===== src/rtl/shared_access_pkg.sv =====
// shared_access_pkg: shared types, default widths and index-width helper for the shared-access arbiter
package shared_access_pkg;

   typedef enum logic [2:0] {
      IDLE,
      GIVE_START,
      WAIT_FINISH,
      REGISTER_DATA,
      GIVE_FINISH
   } state_t;

   localparam int DEF_NUM_REQ        = 4;
   localparam int DEF_N              = 32;
   localparam int DEF_M              = 8;
   localparam int DEF_TIMEOUT_CYCLES = 1024;

   // Width needed to index n requesters; never narrower than one bit.
   function automatic int idx_width(input int n);
      return (n > 1) ? $clog2(n) : 1;
   endfunction

endpackage


===== src/rtl/rr_priority_picker.sv =====
// rr_priority_picker: combinational round-robin search for the first set request at or above rr_ptr
module rr_priority_picker
   import shared_access_pkg::*;
#(
   parameter int NUM_REQ = DEF_NUM_REQ,
   parameter int IW      = idx_width(NUM_REQ)
) (
   input  logic [NUM_REQ-1:0] request,
   input  logic [IW-1:0]      rr_ptr,
   output logic               found,
   output logic [IW-1:0]      winner
);

   // Scan offsets from farthest to nearest so the closest set bit above rr_ptr ends up winning.
   always_comb begin
      found  = |request;
      winner = '0;
      for (int k = NUM_REQ - 1; k >= 0; k--)
         if (request[(int'(rr_ptr) + k) % NUM_REQ]) winner = IW'((int'(rr_ptr) + k) % NUM_REQ);
   end

endmodule


===== src/rtl/shared_access_rr_arbiter.sv =====
// shared_access_rr_arbiter: round-robin sharing of one target state machine among NUM_REQ requesters
// Optional watchdog on the target wait is built when SHARED_ACCESS_TIMEOUT_EN is defined.
module shared_access_rr_arbiter
   import shared_access_pkg::*;
#(
   parameter int NUM_REQ        = DEF_NUM_REQ,
   parameter int N              = DEF_N,
   parameter int M              = DEF_M,
   parameter int TIMEOUT_CYCLES = DEF_TIMEOUT_CYCLES
) (
   input  logic                 sm_clk,
   input  logic                 reset,
   input  logic [NUM_REQ-1:0]   start_request,
   output logic [NUM_REQ-1:0]   reset_start_request,
   output logic [NUM_REQ-1:0]   finish,
   input  logic [NUM_REQ*N-1:0] input_arguments,
   output logic [N-1:0]         output_arguments,
   output logic                 start_target,
   input  logic                 target_finished,
   input  logic [M-1:0]         in_received_data,
   output logic [NUM_REQ*M-1:0] received_data,
   output logic                 timeout_error
);

   localparam int IW = idx_width(NUM_REQ);

   state_t        state, state_nx;
   logic [IW-1:0] grant_idx, rr_ptr, winner;
   logic          found, wd_expired;

   rr_priority_picker #(.NUM_REQ(NUM_REQ), .IW(IW)) u_picker (
      .request (start_request),
      .rr_ptr  (rr_ptr),
      .found   (found),
      .winner  (winner)
   );

   // State, latched grant and rotation pointer; the pointer moves past the served requester on finish.
   always_ff @(posedge sm_clk or posedge reset) begin
      if (reset) begin
         state     <= IDLE;
         grant_idx <= '0;
         rr_ptr    <= '0;
      end else begin
         state <= state_nx;
         if (state == IDLE && found) grant_idx <= winner;
         if (state == GIVE_FINISH) rr_ptr <= (grant_idx == IW'(NUM_REQ - 1)) ? '0 : grant_idx + 1'b1;
      end
   end

   // Per-requester result holding registers; only the granted slice is written, once per grant.
   always_ff @(posedge sm_clk or posedge reset) begin
      if (reset) received_data <= '0;
      else if (state == REGISTER_DATA) received_data[grant_idx*M +: M] <= in_received_data;
   end

   // Next-state logic; target_finished is only looked at while waiting for the target.
   always_comb begin
      state_nx = state;
      case (state)
         IDLE:          if (found) state_nx = GIVE_START;
         GIVE_START:    state_nx = WAIT_FINISH;
         WAIT_FINISH:   if (target_finished) state_nx = REGISTER_DATA;
                        else if (wd_expired) state_nx = GIVE_FINISH;
         REGISTER_DATA: state_nx = GIVE_FINISH;
         GIVE_FINISH:   state_nx = IDLE;
         default:       state_nx = IDLE;
      endcase
   end

`ifdef SHARED_ACCESS_TIMEOUT_EN
   localparam int CW = $clog2(TIMEOUT_CYCLES) + 1;

   logic [CW-1:0] wd_cnt;
   logic          wd_timed_out;

   assign wd_expired = (state == WAIT_FINISH) && !target_finished && (wd_cnt == CW'(TIMEOUT_CYCLES - 1));

   // Watchdog counter is zero outside WAIT_FINISH; the abort flag marks the GIVE_FINISH that follows an expiry.
   always_ff @(posedge sm_clk or posedge reset) begin
      if (reset) begin
         wd_cnt       <= '0;
         wd_timed_out <= 1'b0;
      end else begin
         wd_cnt       <= (state == WAIT_FINISH) ? wd_cnt + 1'b1 : '0;
         wd_timed_out <= wd_expired;
      end
   end

   assign timeout_error = (state == GIVE_FINISH) && wd_timed_out;
`else
   assign wd_expired    = 1'b0;
   assign timeout_error = 1'b0;
`endif

   assign start_target        = (state == GIVE_START);
   assign reset_start_request = (state == GIVE_START)  ? (NUM_REQ'(1) << grant_idx) : '0;
   assign finish              = (state == GIVE_FINISH) ? (NUM_REQ'(1) << grant_idx) : '0;
   assign output_arguments    = input_arguments[grant_idx*N +: N];

endmodule

===== config.mk =====
export PLATFORM = asap7
export DESIGN_NAME = shared_access_rr_arbiter
export DESIGN_NICKNAME = d
export VERILOG_FILES = /design/src/rtl/shared_access_pkg.sv /design/src/rtl/rr_priority_picker.sv /design/src/rtl/shared_access_rr_arbiter.sv
export SDC_FILE = /design/constraint.sdc
export NUM_CORES = 1
export LEC_CHECK = 0
export CORE_UTILIZATION = 36
export CORNER = WC
export DETAILED_ROUTE_END_ITERATION = 16
export DONT_BUFFER_PORTS = 1
export GPL_TIMING_DRIVEN = 0
export SYNTH_ARGS = -nofsm -noshare
export SYNTH_HDL_FRONTEND = slang
export SYNTH_SLANG_ARGS = --single-unit

===== constraint.sdc =====
# times in ps, capacitances in fF
create_clock -name sm_clk -period 500 [get_ports sm_clk]
set_clock_uncertainty 10 [all_clocks]
set_input_delay 75 -clock sm_clk [delete_from_list [all_inputs] [get_ports sm_clk]]
set_output_delay 75 -clock sm_clk [all_outputs]
set_load 1 [all_outputs]

==> results of run 1 <==
## critical path: cells and delay by family, from the launching register on
kind,cells,cell delay (ps)
buffers and inverters,3,128
DFF,1,97
AOI/OAI and AO/OA,2,68
and+or+nand+nor,1,28
## worst paths after layout
path	startpoint	end	slack (ps)	depth (start not counted)
worst max register to register	state[1]	received_data[18]	60	7
min in group asynchronous	reset	received_data[24]	15	3
worst min-delay path	start_request[3]	grant_idx[1]	10	3
worst min register to register	received_data[11]	received_data[11]	93	2
worst max-delay path	grant_idx[1]	output_arguments[6]	10	6
max in group asynchronous	reset	received_data[27]	397	4
## cells by family (layout without fill, tap and decap cells)
family	after synthesis	after routing
AO/OA/AOI/OAI	144	144
AND/OR/NAND/NOR	158	158
flip-flops	39	39
buffers and inverters	77	96
other	2	40
XOR/XNOR	1	1
## power groups by stage
stage / registers, W / logic (W) / clock network (W)
detailed placement: 0.000165 / 0.000390 / 0
CTS: 0.000163 / 0.000394 / 0.0000478
finish: 0.000162 / 0.000391 / 0.0000471
floorplan: 0.000160 / 0.000350 / 0
global route: 0.000165 / 0.000412 / 0.0000495
global placement: 0.000165 / 0.000386 / 0
## per-stage QoR
step                      hold WS, ps  TNS, ps  setup WS [ps]
after floorplan                 79.84        0          95.75
after global placement          80.09        0          63.28
after detailed placement        54.24        0          64.86
after CTS                       8.483        0          2.639
after global routing            10.60   -162.6         -10.44
final                           9.801        0          10.05
## registers in the layout, indices dropped and copies added, names as in the netlist
name / cells
state: 3
received_data: 32
grant_idx: 2
rr_ptr: 2
## Yosys cell counts
master / number
TIEHIx1: 1
OR4x1: 3
NAND2x1: 35
INVx3: 1
XOR2x2: 1
NOR2x1: 3
OR3x1: 4
AND2x2: 72
BUFx2: 25
TIELOx1: 1
DFFASRHQNx1: 39
AND3x1: 8
INVx1: 42
BUFx12f: 2
BUFx3: 2
BUFx4f: 2
OAI21x1: 1
OA21x2: 69
OR2x2: 33
BUFx6f: 3
OA211x2: 1
AO21x1: 72
AOI22x1: 1
## metal layers
| metal | vias up | routed length, um |
|---|---|---|
| M7 | - | 0 |
| M6 | 0 | 0 |
| M5 | 0 | 113 |
| M4 | 119 | 185 |
| M3 | 333 | 549 |
| M2 | 1934 | 443 |
| M1 | 1419 | - |
## repair_timing
action,4_1_cts,5_1_grt
setup endpoints to repair,21,25
resized for setup,5,1
hold buffers,10,0
endpoints found under the hold margin,39,0
## area by class of cell
| cell class | count | area, um2 | area share |
|---|---|---|---|
| Multi-Input combinational cell | 303 | 27.75 | 0.5143 |
| Sequential cell | 39 | 14.78 | 0.2741 |
| Buffer | 33 | 3.251 | 0.06027 |
| Tap cell | 84 | 2.449 | 0.04541 |
| Inverter | 43 | 1.925 | 0.03568 |
| Tie cell | 40 | 1.750 | 0.03243 |
| Timing Repair Buffer | 12 | 1.166 | 0.02162 |
| Clock buffer | 6 | 0.6853 | 0.01270 |
| Clock inverter | 2 | 0.1895 | 0.003514 |
==> impl_metrics.yaml, run 1 <==
outcome:
  status: "complete, no violations"
die:
  die_area_um2: 182.6
  io_pins: 217
  coreArea_um2: 129.8
  die_w_um: 13.51
  fp.dieH_um: 13.51
  fp-row-count: 42
  initial_core_util: 0.3676
global_routing:
  gr-total-overflow: 0
  grt_pass1_vias: 3723
  grt_max_degree: 18
  grt_busiest_layer: "M2"
  use_m2: 0.1683
  grtUsagem3: 0.1603
  grt_pass1_wl_um: 1892
  grt_use_total: 0.08079
  use_m4: 0.03709
setup_path:
  endpoint_kind: "primary output"
  critical_path_class: "flop to primary output"
  crit_slowest_cell: "DFFASRHQNx1"
  arrival_ps: 405
  crit_fanout: 13
  crit_path_start_kind: "flop"
  crit_required_ps: 415
  cp_cell_sequence: "BUFx6f, INVx3, BUFx2, AO21x1, OR2x2, OA21x2"
  crit_path_max_incr_delay_ps: 97
pwr:
  power.net_switching_w: 0.0002286
  power.internal_w: 0.0003719
  p_sw_frac: 0.3803
  power.density_nw_per_um2: 11140
  p_clk_frac: 0.078
  seqPwrFrac: 0.270
  pwr-share-comb: 0.651
  vdd_drop_max_mv: 2.372
  leakagePower_nw: 544.0
  finalPower_w: 0.0006010
synthesis:
  netlist_area_um2: 47.72
  synth_compound_area_frac: 0.2875
  synth_top_area_cell: "DFFASRHQNx1"
  synth_xor_area_frac: 0.003361
  yosysTopAreaCellShare: 0.3098
  synth_area_leaders: "DFFASRHQNx1 31%, OA21x2 15%, AND2x2 13%"
  synth.avg_cell_area_um2: 0.1133
  synth_cell_types: 23
  yosys_warnings: 1
  synthSimpleGateAreaFrac: 0.2906
  yosysSeqAreaShare: 0.3098
  synthAdderAreaFrac: 0
  syn_inst: 421
  synth_comb_area_leader: "simple AND/OR/NAND/NOR gates"
  synth.ff_latch_count: 39
clock_tree:
  cts_buffer_depth: 2
  htree_levels: 2
  tritoncts: "done"
  clockRootBuffer: "BUFx4"
  cts.sinks: 39
  numCtsBuffers: 5
  postCtsSetupRepairBufs: 0
  clk_latency_ps: 81
  cts.clk_slew.worst_paths_ps: 37
timing:
  period_share: 0.9799
  drv_slew: 0
  worstMarginPinSlew_ps: 125.0
  setup_viol: 0
  hold_viol: 0
  max_freq_mhz: 2041
  rsz0062_at_grt: "true"
  min_period_ps: 489.9
  slew_headroom: 0.6095
routing:
  drtIter0Drc: 81
  drc: 0
  totalWireLength_um: 1291
  vias_per_cell: 6.770
  drt_pass1_iterations: 2
  vias: 3805
  ant_nets: 0
  wl_per_cell_um: 2.297
hold_path:
  hp-class: "input port to flop"
place:
  place_area_um2: 52.28
  dp.cells: 545
  dpl.hpwl_um: 1072
  io_buffers: 0
  finalWeightedCongestion: 0.5868
layout:
  fillCellCount: 694
  fin_util: 0.4155
  n_antenna_cell: 0
  stdcell_count: 562
  nets: 620
  finish.instance_area_um2: 53.95
  area_growth_pct: 13.05
  drive_gt1_frac: 0.4833
  mostFrequentLayoutCells: "72 x AND2x2, 72 x AO21x1, 69 x OA21x2"
run:
  max_cap_violations: 0
Note: power is estimated with default switching activity, not from simulation.
==> run 2: changes to the inputs <==
RECOVER_POWER = 25   (was not set)
==> run 2 against run 1 <==
Net effect: hold slack hardly changed; power is 0.12% lower; clock power hardly changed; largest power group unchanged; non-clock buffer count stayed put; sequential share of layout area is 0.16 points higher; critical endpoint unchanged; critical path type unchanged; worst setup slack hardly changed.
==> impl_metrics.yaml, run 2 (synthesized netlist as in run 1, its figures left out) <==
setup_path:
  crit_path_max_incr_delay_ps: 97
  cp_num_buf_inv: 3
  crit_path_start_kind: "flop"
  crit_fanout: 13
  crit_slowest_cell: "DFFASRHQNx1"
  cp_cell_sequence: "BUFx6f, INVx3, BUFx2, AO21x1, OR2x2, OA21x2"
  r2r_slack_ps: 60
  critical_path_class: "flop to primary output"
  critPathTopFamily: "buffers and inverters"
  arrival_ps: 405
  crit_required_ps: 415
  endpoint_kind: "primary output"
pwr:
  p_clk_frac: 0.078
  vdd_drop_max_mv: 2.370
  power.net_switching_w: 0.0002285
  leakagePower_nw: 536.3
  power.density_nw_per_um2: 11190
  pwr-share-comb: 0.651
  p_sw_frac: 0.3806
  power.internal_w: 0.0003713
  seqPwrFrac: 0.271
global_routing:
  grt_pass1_vias: 3723
  grt_pass1_wl_um: 1892
  grt_max_degree: 18
  grt_use_total: 0.08079
  gr-total-overflow: 0
layout:
  n_antenna_cell: 0
  area_growth_pct: 12.41
  top_regs: "received_data x32, state x3"
  largest_reg_flops: 32
  mostFrequentLayoutCells: "72 x AND2x2, 72 x AO21x1, 69 x OA21x2"
  fin_util: 0.4132
  drive_gt1_frac: 0.4812
  stdcell_count: 562
  largest-register: "received_data"
  nets: 620
routing:
  wl_per_cell_um: 2.301
  totalWireLength_um: 1293
  drt_pass1_iterations: 2
  drc: 0
  vias_per_cell: 6.774
  ant_nets: 0
  drtIter0Drc: 81
  vias: 3807
hold_path:
  hp-class: "input port to flop"
outcome:
  status: "complete, no violations"
timing:
  finalWorstSetupSlack_ps: 10.05
  setup_viol: 0
  hold-worst-slack_ps: 9.802
  worstMarginPinSlew_ps: 125.0
  hold_viol: 0
  slew_headroom: 0.6095
  min_period_ps: 489.9
  period_share: 0.9799
  max_freq_mhz: 2041
  drv_slew: 0
  tns_ps: 0
  rsz0062_at_grt: "true"
clock_tree:
  cts.clk_slew.worst_paths_ps: 37
  clk_latency_ps: 81
  postCtsSetupRepairBufs: 0
  htree_levels: 2
  cts_buffer_depth: 2
  numCtsBuffers: 5
  cts.sinks: 39
  tritoncts: "done"
  clockRootBuffer: "BUFx4"
place:
  dp.cells: 545
  io_buffers: 0
  dpl_worst_slack_ps: 64.86
  dpl.hpwl_um: 1072
  finalWeightedCongestion: 0.5868
die:
  die_w_um: 13.51
  coreArea_um2: 129.8
  die_area_um2: 182.6
  fp-row-count: 42
  io_pins: 217
  initial_core_util: 0.3676
  fp.dieH_um: 13.51
run:
  max_cap_violations: 0
-- run 2: metrics by stage --
| step | total power (W) | area, um2 |
|---|---|---|
| 2_1_floorplan | 0.0005096 | 49.38 |
| 3_3_place_gp | 0.0005508 | 51.83 |
| 3_5_place_dp | 0.0005547 | 52.28 |
| 4_1_cts | 0.0006046 | 53.92 |
| 5_1_grt | 0.0006259 | 53.64 |
| 6_report | 0.0006003 | 53.64 |
-- run 2: layout make-up --
class	count	area [um2]
Timing Repair Buffer	12	0.8748
Clock buffer	6	0.6853
Clock inverter	2	0.1895
Multi-Input combinational cell	303	27.75
Inverter	43	1.910
Tie cell	40	1.750
Fill cell	694	76.18
Tap cell	84	2.449
Buffer	33	3.251
Sequential cell	39	14.78
-- run 2: worst paths after layout --
path,from,endpoint,cells after the start
setup reg to reg,state[1],received_data[18],7
setup / recovery,grant_idx[1],output_arguments[6],6
min in group asynchronous,reset,state[1],3
hold reg to reg,received_data[11],received_data[11],2
max in group asynchronous,reset,received_data[27],4
hold / removal,start_request[3],grant_idx[1],3
-- run 2: repair_timing --
item                                    in CTS  in global routing
resized for setup                            5                  1
hold endpoints to repair                    39                  0
endpoints found under the setup margin      21                 25
pin swaps                                    0                  0
hold buffers                                10                  0
-- run 2: routing by layer --
metal | vias to the layer above | GRT usage | routed length [um] | part of all wire
M1 | 1419 | - | - | -
M2 | 1940 | 0.1683 | 444 | 0.34
M3 | 329 | 0.1603 | 550 | 0.43
M4 | 119 | 0.03709 | 184 | 0.14
M5 | 0 | 0.03070 | 113 | 0.087
M6 | 0 | 0 | 0 | 0
M7 | - | 0 | 0 | 0
-- run 2: worst min-delay path, cell delays in order --
cell	delay, ps
INVx1	9
AOI22x1	14
AO21x1	30
-- run 2: power groups by stage --
stage / clock network [W] / registers [W] / logic, W
5_1_grt: 0.0000495 / 0.000165 / 0.000411
3_3_place_gp: 0 / 0.000165 / 0.000386
2_1_floorplan: 0 / 0.000160 / 0.000350
6_report: 0.0000471 / 0.000162 / 0.000391
4_1_cts: 0.0000478 / 0.000163 / 0.000394
3_5_place_dp: 0 / 0.000165 / 0.000390
==> run 3: changes to the inputs <==
SYNTH_HIERARCHICAL = 1   (was not set)
SYNTH_MINIMUM_KEEP_SIZE = 0   (was not set)
==> run 3 against run 2 <==
Net effect: sequential cell count unchanged; worst setup slack better by 9.1 ps; critical path type unchanged; synthesized cell count up 8.3%; clock power down 23%; core utilization down 0.85 points; combinational power down 2%; maximum frequency up 1.9%; synthesized area up 3.8%; sequential share of layout area down 0.59 points; routed wire length up 6.4%; die area up 3.3%; largest cell class unchanged; critical path depth down 1.
==> impl_metrics.yaml, run 3 <==
layout:
  layout_commonest_cell: "INVx1"
  top_regs: "received_data x32, state x3"
  drive_gt1_frac: 0.3109
  register_area_um2: 14.78
  largest-register: "received_data"
  area_growth_pct: 10.62
  largest_reg_flops: 32
  nets: 649
  multi_input_area_um2: 26.97
  mostFrequentLayoutCells: "106 x INVx1, 69 x NAND2x1, 65 x OA211x2"
  fillCellCount: 712
  n_antenna_cell: 0
routing:
  ant_nets: 0
  drt_pass1_iterations: 4
  drtIter0Drc: 117
  vias_per_cell: 6.919
  drc: 0
  totalWireLength_um: 1376
  vias: 4089
  wl_per_cell_um: 2.328
clock_tree:
  clk_latency_ps: 80
  cts.clk_slew.worst_paths_ps: 34
  numCtsBuffers: 5
  tritoncts: "done"
  cts_buffer_depth: 2
  cts.sinks: 39
  htree_levels: 2
  clockRootBuffer: "BUFx4"
die:
  coreArea_um2: 135.4
  initial_core_util: 0.3658
  fp.dieH_um: 13.73
  fp-row-count: 43
  die_area_um2: 188.5
  io_pins: 217
  die_w_um: 13.73
place:
  dpl.hpwl_um: 1173
  finalWeightedCongestion: 0.5922
  io_buffers: 0
setup_path:
  crit_required_ps: 415
  crit_fanout: 10
  cp.depth: 5
  cp_num_buf_inv: 3
  cp_cell_sequence: "BUFx4f, BUFx4f, BUFx2, OA211x2, NOR2x1"
  reg2reg_depth: 5
  critical_path_class: "flop to primary output"
  crit_path_start_kind: "flop"
  endpoint_kind: "primary output"
  crit_path_max_incr_delay_ps: 96
  crit_top_cell: "BUFx4f"
  crit_slowest_cell: "DFFASRHQNx1"
  arrival_ps: 396
  critPathTopFamily: "buffers and inverters"
timing:
  setup_viol: 0
  rsz0062_at_grt: "false"
  drv_slew: 0
  period_share: 0.9616
  worstMarginPinSlew_ps: 129.0
  max_freq_mhz: 2080
  min_period_ps: 480.8
  slew_headroom: 0.5968
  hold_viol: 0
  hold-worst-slack_ps: 4.751
  tns_ps: 0
synthesis:
  yosys-top-cells-count: "106 x INVx1, 69 x NAND2x1, 65 x OA211x2, 39 x DFFASRHQNx1, 34 x NOR2x1"
  synth_cell_types: 28
  synth.ff_latch_count: 39
  synth_ff_type: "DFFASRHQNx1"
  synth_most_common_cell: "INVx1"
  syn_inst: 456
  yosysTopAreaCellShare: 0.2984
  yosys_warnings: 33
  yosysSeqAreaShare: 0.2984
  async_flop_share: 1.000
  synth.avg_cell_area_um2: 0.1086
  netlist_area_um2: 49.54
  synth_top_area_cell: "DFFASRHQNx1"
  synth_area_leaders: "DFFASRHQNx1 30%, OA211x2 15%, NAND2x1 12%"
pwr:
  finalPower_w: 0.0005531
  vdd_drop_max_mv: 2.636
  power.density_nw_per_um2: 10090
  leakagePower_nw: 476.5
global_routing:
  grt_pass1_vias: 3956
  gr-total-overflow: 0
  grt_pass1_wl_um: 2042
  grt_use_total: 0.08493
  grt_max_degree: 18
run:
  max_cap_violations: 0
outcome:
  status: "complete, no violations"
hold_path:
  hp-class: "input port to flop"
  whs_path_depth: 2
==> run 3: cell count changes in the layout (fill, tap and decap cells not counted), sizes merged, moves of 10 or more <==
cell and delta:
OA211 +64, NOR2 +33, INV +63, NAND2 +34, AND2 -66, AO21 -52
OA21 -48, AND4 +10, OR2 -33
==> run 3: repair_timing <==
| action | CTS | global route |
|---|---|---|
| setup buffers | 1 | 0 |
| endpoints found under the setup margin | 7 | 25 |
| gates resized for setup | 1 | 6 |
| hold buffers | 2 | 0 |
| hold endpoints to repair | 9 | 0 |
==> run 3: where the power goes <==
| group | internal, W | total, W | switching (W) |
|---|---|---|---|
| clock | 0.0000157 | 0.0000362 | 0.0000206 |
| sequential | 0.000123 | 0.000134 | 0.0000105 |
| combinational | 0.000175 | 0.000383 | 0.000207 |
| total | 0.000314 | 0.000553 | 0.000238 |
==> run 3: logic make-up after synthesis <==
group	Yosys count	synth area share
buf+inv	144	0.1554
flops	39	0.2984
other cells	2	0.001766
compound gates	108	0.2369
xor+xnor	2	0.006474
simple gates	161	0.3011
==> run 3: routing by layer <==
metal	up-vias	track usage	share of wire	wire, um
M1	1541	-	-	-
M2	2043	0.1616	0.32	436
M3	396	0.1578	0.43	595
M4	107	0.06660	0.18	252
M5	2	0.03519	0.067	92
M6	0	0	0	0
M7	-	0	0	0
==> run 3: cell type report <==
cell class | instances | share of cell area
plain buffers | 36 | 0.05640
flip-flops and latches | 39 | 0.2698
multi-input cells | 271 | 0.4922
clock buffers | 6 | 0.01064
tie cells | 40 | 0.03192
well taps | 86 | 0.04576
repair buffers | 5 | 0.006651
inverters | 108 | 0.08673
==> run 3: final timing paths <==
| path | from | end | slack, ps |
|---|---|---|---|
| setup / recovery | grant_idx[0] | output_arguments[16] | 19 |
| hold / removal | in_received_data[1] | received_data[1] | 5 |
| setup reg to reg | grant_idx[0] | received_data[13] | 127 |
| hold reg to reg | received_data[6] | received_data[6] | 98 |
| max in group asynchronous | reset | received_data[23] | 324 |
| min in group asynchronous | reset | received_data[9] | 24 |
==> run 3: through the flow <==
stage	area (um2)	util	setup slack, ps	instances
2_1_floorplan	51.21	-	121.8	494
3_3_place_gp	53.71	0.3966	93.71	580
3_5_place_dp	54.08	0.3993	89.07	582
4_1_cts	54.91	0.4055	2.268	591
5_1_grt	54.81	0.4047	1.167	591
6_report	54.81	0.4047	19.19	591
